<file path="config.mk">
export PLATFORM = ihp-sg13g2
export DESIGN_NAME = bus_arb2
export DESIGN_NICKNAME = d
export VERILOG_FILES = /design/src/rtl/bus_pkg.sv /design/src/rtl/bus_arb_tagfifo.sv /design/src/rtl/bus_arb2.sv
export SDC_FILE = /design/constraint.sdc
export NUM_CORES = 1
export LEC_CHECK = 0
export BUFFER_PORTS_ARGS = -buffer_cell sg13g2_buf_2
export CORE_AREA = 22 22 135 138
export DETAILED_ROUTE_END_ITERATION = 8
export DIE_AREA = 0 0 157 160
export GPL_ROUTABILITY_DRIVEN = 0
export GPL_TIMING_DRIVEN = 0
export PLACE_DENSITY = 0.83
export SYNTH_ARGS = -nofsm -noshare
export SYNTH_HDL_FRONTEND = slang
export SYNTH_HIERARCHICAL = 1
export SYNTH_SLANG_ARGS = --single-unit
</file>
<file path="constraint.sdc">
create_clock -name clk_i -period 2.13 [get_ports clk_i]
set_input_delay 0 -clock clk_i [delete_from_list [all_inputs] [get_ports clk_i]]
set_output_delay 0 -clock clk_i [all_outputs]
set_load 0.05 [all_outputs]
</file>
<file path="src/rtl/bus_pkg.sv">
// Shared definitions for the req/ack/resp memory bus.
// Holds the master ID type and its constants, plus the default bus field
// widths used by the arbiter and its tag FIFO.
package bus_pkg;

  // One bit is enough to name either master of a two-way arbiter.
  typedef logic mst_t;

  localparam mst_t MST0 = 1'b0;
  localparam mst_t MST1 = 1'b1;

  localparam int BUS_ADDR_W = 32;
  localparam int BUS_DAT_W  = 32;
  localparam int BUS_BE_W   = BUS_DAT_W / 8;

endpackage

</file>
<file path="src/rtl/bus_arb_tagfifo.sv">
// Tag FIFO for the two-master arbiter.
// Records which master issued each accepted read so that in-order responses
// from the slave can be steered back to the right requester.
// Ports:
//   clk_i  - clock, rising edge
//   rst_i  - asynchronous active-low clear (flushes all entries)
//   push   - write din at the tail (ignored when full)
//   pop    - drop the head entry (ignored when empty)
//   din    - master ID to record
//   dout   - master ID at the head
//   full   - DEPTH entries held
//   empty  - no entries held
module bus_arb_tagfifo
  import bus_pkg::*;
#(
  parameter int DEPTH = 4
) (
  input  logic clk_i,
  input  logic rst_i,
  input  logic push,
  input  logic pop,
  input  mst_t din,
  output mst_t dout,
  output logic full,
  output logic empty
);

  localparam int PW = $clog2(DEPTH);

  mst_t          mem [DEPTH];
  logic [PW-1:0] wr_ptr_reg;
  logic [PW-1:0] rd_ptr_reg;
  // One bit wider than the pointers so that full and empty are distinct.
  logic [PW:0]   count_reg;

  logic do_push;
  logic do_pop;

  assign do_push = push && !full;
  assign do_pop  = pop && !empty;

  assign full  = (count_reg == (PW+1)'(DEPTH));
  assign empty = (count_reg == '0);
  assign dout  = mem[rd_ptr_reg];

  // Pointers wrap naturally because DEPTH is a power of two.
  always_ff @(posedge clk_i or negedge rst_i) begin
    if (!rst_i) begin
      wr_ptr_reg <= '0;
      rd_ptr_reg <= '0;
      count_reg  <= '0;
    end else begin
      if (do_push) wr_ptr_reg <= wr_ptr_reg + PW'(1);
      if (do_pop)  rd_ptr_reg <= rd_ptr_reg + PW'(1);
      case ({do_push, do_pop})
        2'b10:   count_reg <= count_reg + (PW+1)'(1);
        2'b01:   count_reg <= count_reg - (PW+1)'(1);
        default: count_reg <= count_reg;
      endcase
    end
  end

  // Storage needs no clear: entries are only read when count says they are valid.
  always_ff @(posedge clk_i) begin
    if (do_push) mem[wr_ptr_reg] <= din;
  end

endmodule

</file>
<file path="src/rtl/bus_arb2.sv">
// Two-master to one-slave arbiter for the req/ack/resp memory bus.
// Round-robin grant with a lock that holds the command stable while the
// slave stalls; read responses are returned in order to the issuing master
// using a tag FIFO. Commands pass through combinationally.
// Ports:
//   clk_i, rst_i                 - clock and asynchronous active-low reset
//   mX_req_i, mX_we_i            - master X request and write strobe
//   mX_addr_bi/be_bi/wdata_bi    - master X command fields
//   mX_ack_o                     - master X command accepted this cycle
//   mX_resp_o, mX_rdata_bo       - master X read data valid and data
//   s_req_o, s_we_o              - slave request and write strobe
//   s_addr_bo/be_bo/wdata_bo     - slave command fields (granted master)
//   s_ack_i                      - slave accepted the command
//   s_resp_i, s_rdata_bi         - slave read data valid and data
module bus_arb2
  import bus_pkg::*;
#(
  parameter int TAG_DEPTH = 4,
  parameter int ADDR_W    = BUS_ADDR_W,
  parameter int DAT_W     = BUS_DAT_W
) (
  input  logic              clk_i,
  input  logic              rst_i,
  input  logic              m0_req_i,
  input  logic              m0_we_i,
  input  logic [ADDR_W-1:0] m0_addr_bi,
  input  logic [DAT_W/8-1:0] m0_be_bi,
  input  logic [DAT_W-1:0]  m0_wdata_bi,
  output logic              m0_ack_o,
  output logic              m0_resp_o,
  output logic [DAT_W-1:0]  m0_rdata_bo,
  input  logic              m1_req_i,
  input  logic              m1_we_i,
  input  logic [ADDR_W-1:0] m1_addr_bi,
  input  logic [DAT_W/8-1:0] m1_be_bi,
  input  logic [DAT_W-1:0]  m1_wdata_bi,
  output logic              m1_ack_o,
  output logic              m1_resp_o,
  output logic [DAT_W-1:0]  m1_rdata_bo,
  output logic              s_req_o,
  output logic              s_we_o,
  output logic [ADDR_W-1:0] s_addr_bo,
  output logic [DAT_W/8-1:0] s_be_bo,
  output logic [DAT_W-1:0]  s_wdata_bo,
  input  logic              s_ack_i,
  input  logic              s_resp_i,
  input  logic [DAT_W-1:0]  s_rdata_bi
);

  logic [1:0] req;
  logic [1:0] we;
  logic [1:0] elig;

  mst_t rr_reg;
  logic lock_reg;
  mst_t owner_reg;
  logic err_q;

  mst_t gnt;
  logic ack_hit;
  logic tag_full;
  logic tag_empty;
  logic tag_push;
  logic tag_pop;
  mst_t tag_head;

  assign req = {m1_req_i, m0_req_i};
  assign we  = {m1_we_i, m0_we_i};

  // A read is not eligible while the tag FIFO is full; writes always are.
  // Masking here (before the grant choice) lets the other master's write
  // through instead of stalling behind a read that cannot be tracked.
  assign elig[0] = req[0] && (we[0] || !tag_full);
  assign elig[1] = req[1] && (we[1] || !tag_full);

  always_comb begin
    gnt = rr_reg;
    if (lock_reg)        gnt = owner_reg;
    else if (elig[rr_reg])  gnt = rr_reg;
    else if (elig[~rr_reg]) gnt = ~rr_reg;
  end

  // Outputs are forced to zero while reset is held, independent of the clock.
  assign s_req_o    = rst_i && elig[gnt];
  assign s_we_o     = rst_i && we[gnt];
  assign s_addr_bo  = !rst_i ? '0 : (gnt == MST1) ? m1_addr_bi  : m0_addr_bi;
  assign s_be_bo    = !rst_i ? '0 : (gnt == MST1) ? m1_be_bi    : m0_be_bi;
  assign s_wdata_bo = !rst_i ? '0 : (gnt == MST1) ? m1_wdata_bi : m0_wdata_bi;

  assign ack_hit  = s_req_o && s_ack_i;
  assign m0_ack_o = ack_hit && (gnt == MST0);
  assign m1_ack_o = ack_hit && (gnt == MST1);

  assign tag_push = ack_hit && !we[gnt];
  assign tag_pop  = rst_i && s_resp_i && !tag_empty;

  assign m0_resp_o   = tag_pop && (tag_head == MST0);
  assign m1_resp_o   = tag_pop && (tag_head == MST1);
  assign m0_rdata_bo = m0_resp_o ? s_rdata_bi : '0;
  assign m1_rdata_bo = m1_resp_o ? s_rdata_bi : '0;

  bus_arb_tagfifo #(.DEPTH(TAG_DEPTH)) u_tagfifo (
    .clk_i (clk_i),
    .rst_i (rst_i),
    .push  (tag_push),
    .pop   (tag_pop),
    .din   (gnt),
    .dout  (tag_head),
    .full  (tag_full),
    .empty (tag_empty)
  );

  // The lock follows "request shown but not accepted": it drops on an ack,
  // and also when the owner withdraws its request (s_req_o falls).
  always_ff @(posedge clk_i or negedge rst_i) begin
    if (!rst_i) begin
      rr_reg    <= MST0;
      lock_reg  <= 1'b0;
      owner_reg <= MST0;
      err_q     <= 1'b0;
    end else begin
      lock_reg  <= s_req_o && !s_ack_i;
      owner_reg <= gnt;
      if (ack_hit) rr_reg <= ~gnt;
      // A response with nothing outstanding cannot be routed; remember it.
      if (s_resp_i && tag_empty) err_q <= 1'b1;
    end
  end

endmodule

</file>
==> run_results.csv, run 1 <==
group,metric,value,unit
place,post_dp_cell_area,8200,sq um
sta,final.min_clock_period,2000,ps
sta,final_hold_viol_count,0,
power_and_ir_drop,combPwrFrac,0.758,
power_and_ir_drop,leakage,354,nW
global_routing,antenna_found_initial,0,
power_and_ir_drop,switching_share,0.456,
die,design.core.area,12800,sq um
synth,synth.distinct_cells,33,
setup_path,end_kind,"flop",
clock_tree,clk_latency,170,ps
setup_path,start_kind,"flop",
synth,netlist_area,5120,sq um
power_and_ir_drop,power,2.72,mW
global_routing,grt_pass1_vias,3716,
routing,drt_iter0_drc,208,
hold_path,hp-class,"input pin to asynchronous set/reset pin",
routing,drc,0,
sta,finalSetupViolCount,0,
setup_path,crit_fanout,8,
sta,fin_crit_sh,0.938,
sta,worstMarginPinSlew,320,ps
die,die_x,157,microns
final_layout,diodes,0,
clock_tree,htreeDepth,1,
sta,rsz0062_at_grt,"false",
clock_tree,cts.sinks,14,
synth,seq_area_frac_synth,0.134,
die,die-area,25100,sq um
synth,yosysWarningCount,4,
final_layout,synthToLayoutAreaGrowth,62.2,%
routing,wl,22.0,mm
routing,vias,3795,
clock_tree,cts_tree,"built",
setup_path,path_buf_inv,4,
setup_path,path_class,"flop to flop",
sta,finalClockSkew,2.84,ps
synth,ys.flop_type,"dfrbpq_1",
setup_path,cp_cell_sequence,"buf_2 -> nor2_2 -> nand2_2 -> inv_2 -> nand2b_2 -> and4_1 -> or4_1 -> buf_8 -> buf_4 -> mux2_2 -> nand2_1 -> a21oi_2 -> nor2b_1 -> mux2_1",
routing,antenna_left,0,
final_layout,drive_gt1_frac,0.466,
setup_path,worstPathRequired,2190,ps
global_routing,overflow,0,
die,core.rowCount,30,
final_layout,fin_area,8300,sq um
power_and_ir_drop,p_switching,1.24,mW
setup_path,crit_slowest_cell,"or4_1",
sta,maxSlewHeadroom,0.872,
synth,syn-instance-count,390,
clock_tree,clk_pin_slew,50,ps
routing,drt_pass1_iterations,4,
clock_tree,cts_buffers,3,
setup_path,path_delay_family,"simple AND/OR/NAND/NOR gates",
clock_tree,clockRootBuffer,"buf_4",
power_and_ir_drop,p_int,1.48,mW
power_and_ir_drop,pwr-share-clk,0.038,
setup_path,crit_arrival,2060,ps
sta,max_freq,500,MHz
run_status,outcome,"complete, no violations",
die,tap_cells,0,
power_and_ir_drop,power_frac_seq,0.204,
power_and_ir_drop,ir_drop,3.58,mV
synth,syn_area_per_cell,13.1,sq um
routing,wl_per_cell,29.5,microns
synth,synth_seq_cells,14,
place,portBuffers,313,
global_routing,grt_pass1_wl,30.1,mm
sta,slew_violations,0,
die,chipHeight,160,microns
clock_tree,clockBufferDepth,2,
final_layout,largest_reg_flops,4,
die,start_util,0.400,
setup_path,max_stage_delay,220,ps
sta,drv_fanout,0,
place,dp_hpwl,19.9,mm
die,ios,314,
global_routing,grt_max_degree,9,
final_layout,nets,921,
run,drv_cap,0,
global_routing,grt_usage,0.110,
power_and_ir_drop,powerDensity,328,nW/um^2
routing,viasPerCell,5.11,
==> power groups by stage <==
| stage | Sequential, mW | Combinational, mW | Clock, mW |
|---|---|---|---|
| after floorplan | 0.552 | 1.49 | 0 |
| after global placement | 0.565 | 1.95 | 0 |
| after detailed placement | 0.563 | 2.05 | 0 |
| after CTS | 0.557 | 2.05 | 0.105 |
| after global routing | 0.566 | 2.15 | 0.113 |
| final | 0.556 | 2.07 | 0.102 |
==> worst register-to-register path: stages (launching register included) <==
cell	delay, ps
dfrbpq_1	180
buf_2	110
nor2_2	90
nand2_2	100
inv_2	70
nand2b_2	70
and4_1	110
or4_1	220
buf_8	100
buf_4	140
mux2_2	200
nand2_1	80
a21oi_2	110
nor2b_1	130
mux2_1	170
==> cells in the mapped netlist (2+ instances only) <==
cell	n	area [sq um]
a21oi_1	5	45.4
a221oi_1	3	43.5
and2_1	206	1870
and4_1	2	29.0
buf_1	17	123
buf_16	7	318
buf_2	4	36.3
buf_4	2	29.0
dfrbpq_1	14	686
inv_1	7	38.1
mux2_1	75	1360
nand2_1	5	36.3
nand2b_1	5	45.4
nand2b_2	2	29.0
nand3_1	2	18.1
nand3b_1	2	25.4
nor2_1	4	29.0
nor2b_1	5	45.4
nor3_1	5	45.4
nor3_2	2	32.7
xnor2_1	3	43.5
xor2_1	2	29.0
==> logic make-up after synthesis <==
| group | count (synthesis) | synth area share |
|---|---|---|
| xor+xnor | 5 | 0.0142 |
| mux | 76 | 0.273 |
| flops | 14 | 0.134 |
| compound gates | 11 | 0.0241 |
| other cells | 1 | 0.00142 |
| simple gates | 245 | 0.442 |
| buf+inv | 38 | 0.111 |
==> layout by cell type, fill, tap and decap left out <==
cell type and n:
buf_8 1, dlygate4sd3_1 1, inv_1 6, nor3_1 5, dfrbpq_1 14, mux2_2 1
xor2_1 2, nand3_1 2, buf_1 43, nor2_2 1, buf_4 6, or4_1 1
nor2_1 4, buf_2 323, inv_2 1, a22oi_1 1, mux2_1 74, nor3_2 2
nand2_2 1, a21oi_2 1, tiehi 4, and4_1 2, o21ai_1 1, and2_1 206
a21oi_1 5, nor2b_1 5, xnor2_1 3, nand2b_2 2, a221oi_1 3, nand2_1 5
buf_16 7, or2_1 1, nand4_1 1, mux4_1 1, nand3b_1 2, nand2b_1 5
==> timing repair <==
action	in CTS	in global routing
gates resized for setup	3	7
setup buffers	0	2
hold endpoints to repair	1	0
setup endpoints to repair	58	44
cloned	0	0
hold buffers	1	0
==> routing by layer <==
layer / global-route usage / part of all wire / wire length (microns) / up-vias
Metal1: - / - / - / 1975
Metal2: 0.253 / 0.47 / 10300 / 1732
Metal4: 0 / 0.018 / 389 / 0
Metal5: 0 / 0 / 0 / -
Metal3: 0.193 / 0.51 / 11300 / 88
==> path summary, 6_finish.rpt <==
kind	depth (start not counted)	slack [ps]	endpoint	from
max	14	130	u_tagfifo/mem[1]	u_tagfifo/count_reg[0]
min	1	20	u_tagfifo/count_reg[2]	rst_i
max reg2reg	14	130	u_tagfifo/mem[1]	u_tagfifo/count_reg[0]
min reg2reg	1	300	u_tagfifo/rd_ptr_reg[1]	u_tagfifo/rd_ptr_reg[1]
max in group asynchronous	2	1820	u_tagfifo/wr_ptr_reg[1]	rst_i
min in group clk_i	5	210	u_tagfifo/rd_ptr_reg[0]	s_resp_i
==> metrics by stage <==
stage          setup slack (ps)  instances  hold WS (ps)  TNS (ps)  utilization
2_1_floorplan               425        393          52.8         0            -
3_3_place_gp                275        706           140         0        0.624
3_5_place_dp               -229        737           154     -3260        0.641
4_1_cts                    1.46        741          15.9         0        0.647
5_1_grt                    11.3        743          14.1         0        0.649
6_report                    132        743          16.6         0        0.649
==> area by class of cell <==
cell class | count | area [sq um]
tie cells | 4 | 29.0
plain buffers | 31 | 530
flip-flops and latches | 14 | 686
clock buffers | 3 | 43.5
inverters | 7 | 39.9
repair buffers | 347 | 3110
fillers | 675 | 4490
multi-input cells | 337 | 3860
No activity file was read; power rests on OpenSTA's default activity.
==> run 2: changes to the inputs <==
Settings changed: CORE_AREA 22 22 135 138 to 22 22 141 144, DIE_AREA 0 0 157 160 to 0 0 163 166, PLACE_DENSITY 0.83 to 0.79.
Clock period 2.13 ns to 1.8 ns, I/O delays scaled along.
==> run 2 against run 1 <==
  * Clock-buffer cell count unchanged
  * Power up 24%
  * Clock skew down 2.0 ps
  * Flip-flop and latch count unchanged
  * Global-route usage down 0.67 points
  * Cell count up 0.13%
  * Critical path depth down 1
  * Setup slack worse by 33 ps
  * Clock power up 20%
  * Largest power group unchanged
  * Highest routed layer unchanged
==> run_results.csv, run 2 (synthesis results as in run 1) <==
group,metric,value,unit
final_layout,layout_common_cells,"buf_2 (272), and2_1 (206), mux2_1 (74)",
die,design.core.area,14300,sq um
final_layout,layout_commonest_cell,"buf_2",
sta,worstMarginPinSlew,299,ps
hold_path,hp-class,"input pin to asynchronous set/reset pin",
sta,finalSetupViolCount,0,
final_layout,synthToLayoutAreaGrowth,68.9,%
setup_path,r2r_end,"u_tagfifo/mem[1]",
setup_path,end_kind,"primary output",
die,tap_cells,0,
routing,drt_pass1_iterations,4,
routing,viasPerCell,5.16,
power_and_ir_drop,p_int,1.89,mW
routing,wl_per_cell,30.2,microns
clock_tree,cts_buffers,3,
setup_path,reg2reg_depth,13,
sta,final.min_clock_period,1700,ps
place,dp_hpwl,20.0,mm
routing,wl,22.5,mm
power_and_ir_drop,combPwrFrac,0.768,
sta,maxSlewHeadroom,0.881,
power_and_ir_drop,pwr-share-clk,0.036,
power_and_ir_drop,powerDensity,391,nW/um^2
global_routing,grt_usage,0.103,
power_and_ir_drop,leakage,439,nW
global_routing,overflow,0,
power_and_ir_drop,power_frac_seq,0.196,
run,drv_cap,0,
final_layout,diodes,0,
clock_tree,htreeDepth,1,
sta,finalClockSkew,0.886,ps
clock_tree,clk_pin_slew,50,ps
global_routing,grt_pass1_wl,30.8,mm
setup_path,path_class,"flop to primary output",
place,dp_slack,-493,ps
setup_path,start_kind,"flop",
sta,hold_slack,20.4,ps
sta,slew_violations,0,
sta,fin_crit_sh,0.945,
run_status,outcome,"complete, no violations",
setup_path,crit_arrival,1700,ps
global_routing,antenna_found_initial,0,
final_layout,fin_area,8640,sq um
final_layout,fin_cells,744,
setup_path,worstPathRequired,1800,ps
setup_path,path_delay_family,"buffers and inverters",
sta,setup-tns-final,0,ps
power_and_ir_drop,ir_drop,6.86,mV
routing,drc,0,
die,die_x,163,microns
routing,drt_iter0_drc,198,
clock_tree,cts.sinks,14,
sta,drv_fanout,0,
die,ios,314,
die,start_util,0.357,
place,portBuffers,313,
power_and_ir_drop,switching_share,0.441,
power_and_ir_drop,p_switching,1.49,mW
final_layout,nets,922,
global_routing,grt_pass1_vias,3868,
place,dp.cells,737,
sta,rsz0062_at_grt,"false",
die,die-area,27100,sq um
routing,antenna_left,0,
clock_tree,clockBufferDepth,2,
clock_tree,clockRootBuffer,"buf_4",
final_layout,nFillCells,778,
final_layout,drive_gt1_frac,0.470,
setup_path,reg2reg_from,"u_tagfifo/count_reg[0]",
sta,max_freq,588,MHz
final_layout,fin_util,0.603,
setup_path,r2r_setup_slack,100,ps
place,post_dp_cell_area,8200,sq um
setup_path,cp_cell_sequence,"buf_4 -> nor2_2 -> nand2_2 -> inv_2 -> nand2b_2 -> a221oi_1 -> or4_1 -> buf_8 -> buf_16 -> buf_16 -> buf_4 -> mux2_1 -> buf_2",
clock_tree,cts_tree,"built",
setup_path,crit_slowest_cell,"dfrbpq_1",
die,chipHeight,166,microns
setup_path,crit_fanout,8,
sta,final_hold_viol_count,0,
routing,vias,3839,
final_layout,largest_reg_flops,4,
die,core.rowCount,32,
setup_path,path_buf_inv,7,
global_routing,grt_max_degree,9,
setup_path,max_stage_delay,180,ps
sta,setup_ws,99.4,ps
clock_tree,clk_latency,170,ps
power_and_ir_drop,power,3.38,mW
## run 2: changes by cell type in the layout (fill, tap and decap cells not counted), sizes merged
cell / delta
buf: +1
## run 2: per-layer routing
metal | vias to the layer above | part of all wire | global-route usage | wire (microns)
Metal1 | 1979 | - | - | -
Metal2 | 1766 | 0.47 | 0.237 | 10700
Metal3 | 94 | 0.51 | 0.181 | 11400
Metal4 | 0 | 0.021 | 0.000990 | 470
Metal5 | - | 0 | 0 | 0
## run 2: worst register-to-register path, stage delays in order, from the launching register on
cell      delay (ps)
dfrbpq_1         180
buf_4             90
nor2_2            80
nand2_2           70
inv_2             60
nand2b_2          60
and4_1           100
or4_1            170
buf_8             90
mux2_2           180
nand2_1           80
a21oi_2          100
nor2b_2          130
mux2_1           160
## run 2: worst max-delay path by stage
| stage | start | endpoint | depth (start not counted) |
|---|---|---|---|
| 2_1_floorplan | u_tagfifo/count_reg[0] | u_tagfifo/mem[1] | 12 |
| 3_3_place_gp | u_tagfifo/count_reg[0] | u_tagfifo/mem[1] | 12 |
| 3_5_place_dp | u_tagfifo/count_reg[0] | s_wdata_bo[30] | 13 |
| 4_1_cts | u_tagfifo/count_reg[0] | s_wdata_bo[29] | 13 |
| 5_1_grt | u_tagfifo/count_reg[0] | s_addr_bo[30] | 13 |
| 6_report | u_tagfifo/count_reg[0] | s_wdata_bo[1] | 13 |
## run 2: timing repair
action / CTS / global route
hold endpoints to repair: 1 / 0
setup endpoints to repair: 78 / 60
setup buffers: 1 / 2
pin swaps: 1 / 3
resized for setup: 45 / 25
hold buffers: 1 / 0
## run 2: final cells by class
| cell class | count | area, sq um | area share |
|---|---|---|---|
| multi-input cells | 337 | 3860 | 0.447 |
| repair buffers | 348 | 3450 | 0.399 |
| flip-flops and latches | 14 | 688 | 0.0796 |
| plain buffers | 31 | 530 | 0.0613 |
| clock buffers | 3 | 43.5 | 0.00504 |
| inverters | 7 | 39.9 | 0.00462 |
| tie cells | 4 | 29.0 | 0.00336 |
## run 2: power by group through the flow
stage          logic [mW]  clock network, mW  registers (mW)
2_1_floorplan        1.76                  0           0.653
5_1_grt              2.70              0.136           0.676
3_5_place_dp         2.44                  0           0.666
6_report             2.59              0.122           0.662
4_1_cts              2.52              0.127           0.660
3_3_place_gp         2.31                  0           0.669
==> run 3: changes to the inputs <==
Settings changed: HOLD_SLACK_MARGIN set to 0.1.
==> run 3 against run 2 <==
  * Flip-flop and latch count unchanged
  * Utilization up 0.11 points
  * Cell count up 0.13%
  * Clock skew decreased by 0.72 ps
  * Via count about the same
  * Combinational power about the same
  * Largest power group unchanged
==> run_results.csv, run 3 (synthesis results as in run 1) <==
group,metric,value,unit
run_status,outcome,"complete, no violations",
routing,viasPerCell,5.15,
sta,maxSlewHeadroom,0.879,
setup_path,max_stage_delay,190,ps
global_routing,antenna_found_initial,0,
global_routing,grt_pass1_vias,3872,
die,die-area,27100,sq um
sta,rsz0062_at_grt,"false",
routing,vias,3836,
power_and_ir_drop,leakage,439,nW
hold_path,hold_depth,5,
sta,slew_violations,0,
final_layout,largest_reg_flops,4,
place,dp.cells,737,
routing,wl,22.6,mm
place,portBuffers,313,
die,ios,314,
setup_path,r2r_end,"u_tagfifo/mem[1]",
global_routing,grt_usage,0.104,
setup_path,r2r_setup_slack,100,ps
run,drv_cap,0,
global_routing,top_usage_layer,"Metal2",
sta,setup-tns-final,0,ps
final_layout,layout_common_cells,"buf_2 (272), and2_1 (206), mux2_1 (74)",
sta,fin_crit_sh,0.944,
power_and_ir_drop,powerDensity,390,nW/um^2
setup_path,start_kind,"flop",
routing,drt_iter0_drc,195,
die,tap_cells,0,
routing,antenna_left,0,
sta,max_freq,588,MHz
sta,drv_fanout,0,
clock_tree,cts_tree,"built",
clock_tree,clk_pin_slew,50,ps
final_layout,diodes,0,
final_layout,fin_area,8660,sq um
routing,wl_per_cell,30.3,microns
final_layout,fin_util,0.604,
routing,drt_pass1_iterations,4,
setup_path,worstPathRequired,1860,ps
sta,worstMarginPinSlew,303,ps
global_routing,grt_pass1_wl,30.8,mm
power_and_ir_drop,ir_drop,6.90,mV
clock_tree,htreeDepth,1,
place,post_dp_cell_area,8200,sq um
die,die_x,163,microns
clock_tree,clockBufferDepth,2,
setup_path,reg2reg_depth,13,
routing,wl_metal3,11.4,mm
global_routing,grt_max_degree,9,
routing,wl_metal2,10.8,mm
setup_path,crit_arrival,1760,ps
sta,final.min_clock_period,1700,ps
sta,finalClockSkew,0.164,ps
final_layout,layout_commonest_cell,"buf_2",
setup_path,crit_slowest_cell,"dfrbpq_1",
die,start_util,0.357,
final_layout,nets,923,
setup_path,cp_cell_sequence,"buf_4 -> nor2_2 -> nand2_2 -> inv_2 -> nand2b_2 -> and4_1 -> or4_1 -> buf_8 -> mux2_2 -> nand2_1 -> a21oi_2 -> nor2b_2 -> mux2_1",
hold_path,hp-start,"s_resp_i",
die,design.core.area,14300,sq um
setup_path,path_class,"flop to flop",
clock_tree,clk_latency,170,ps
setup_path,path_buf_inv,3,
global_routing,metal2_usage,0.238,
hold_path,hp-class,"input pin to flop",
hold_path,hold_end,"u_tagfifo/rd_ptr_reg[1]",
global_routing,grt_use_metal4,0.000990,
clock_tree,cts.sinks,14,
global_routing,overflow,0,
setup_path,end_kind,"flop",
routing,drc,0,
die,chipHeight,166,microns
sta,finalSetupViolCount,0,
global_routing,grtUsagemetal3,0.181,
sta,final_hold_viol_count,0,
routing,wl_metal4,426,microns
place,dp_hpwl,20.0,mm
setup_path,reg2reg_from,"u_tagfifo/count_reg[0]",
final_layout,fin_cells,745,
setup_path,crit_fanout,8,
setup_path,cp-startpoint,"u_tagfifo/count_reg[0]",
clock_tree,clockRootBuffer,"buf_4",
final_layout,synthToLayoutAreaGrowth,69.3,%
die,core.rowCount,32,
final_layout,drive_gt1_frac,0.470,
setup_path,path_delay_family,"simple AND/OR/NAND/NOR gates",
clock_tree,cts_buffers,3,
[run 3: cell count changes in the layout (fill, tap and decap cells not counted)]
cell / before / now
dlygate4sd3_1: 1 / 2
[run 3: routing by layer]
metal	share of wire	up-vias
Metal3	0.50	80
Metal2	0.48	1777
Metal5	0	-
Metal1	-	1979
Metal4	0.019	0
[run 3: power breakdown]
part	internal [mW]	switching [mW]
clock network	0.0615	0.0614
registers	0.592	0.0702
logic	1.24	1.36
[run 3: worst max-delay path by stage]
stage,end,slack (ps),depth (start not counted)
2_1_floorplan,u_tagfifo/mem[1],100,12
4_1_cts,s_wdata_bo[29],5,13
5_1_grt,s_addr_bo[30],1,13
3_3_place_gp,u_tagfifo/mem[1],-50,12
3_5_place_dp,s_wdata_bo[30],-490,13
6_report,u_tagfifo/mem[1],100,13
[run 3: layout make-up]
type / count / area (sq um)
Fill cell: 776 / 5680
Multi-Input combinational cell: 337 / 3860
Timing Repair Buffer: 349 / 3470
Sequential cell: 14 / 688
Buffer: 31 / 530
Clock buffer: 3 / 43.5
Inverter: 7 / 39.9
Tie cell: 4 / 29.0
[run 3: metrics by stage]
stage	total power [mW]	hold WS (ps)	setup WS, ps
6_report	3.38	213	100
5_1_grt	3.51	240	1.04
4_1_cts	3.31	212	4.74
3_5_place_dp	3.10	149	-493
3_3_place_gp	2.98	138	-55.0
2_1_floorplan	2.42	52.8	95.1
[run 3: worst register-to-register path, stage by stage (launching register included)]
cell and delay, ps:
dfrbpq_1 190, buf_4 90, nor2_2 90, nand2_2 80
inv_2 60, nand2b_2 60, and4_1 100, or4_1 170
buf_8 100, mux2_2 180, nand2_1 80, a21oi_2 100
nor2b_2 140, mux2_1 160
[run 3: repair_timing]
action,in CTS,in global routing
pin swaps,1,3
setup buffers,1,2
hold buffers,2,0
hold endpoints to repair,4,0
resized for setup,45,25
endpoints found under the setup margin,78,60
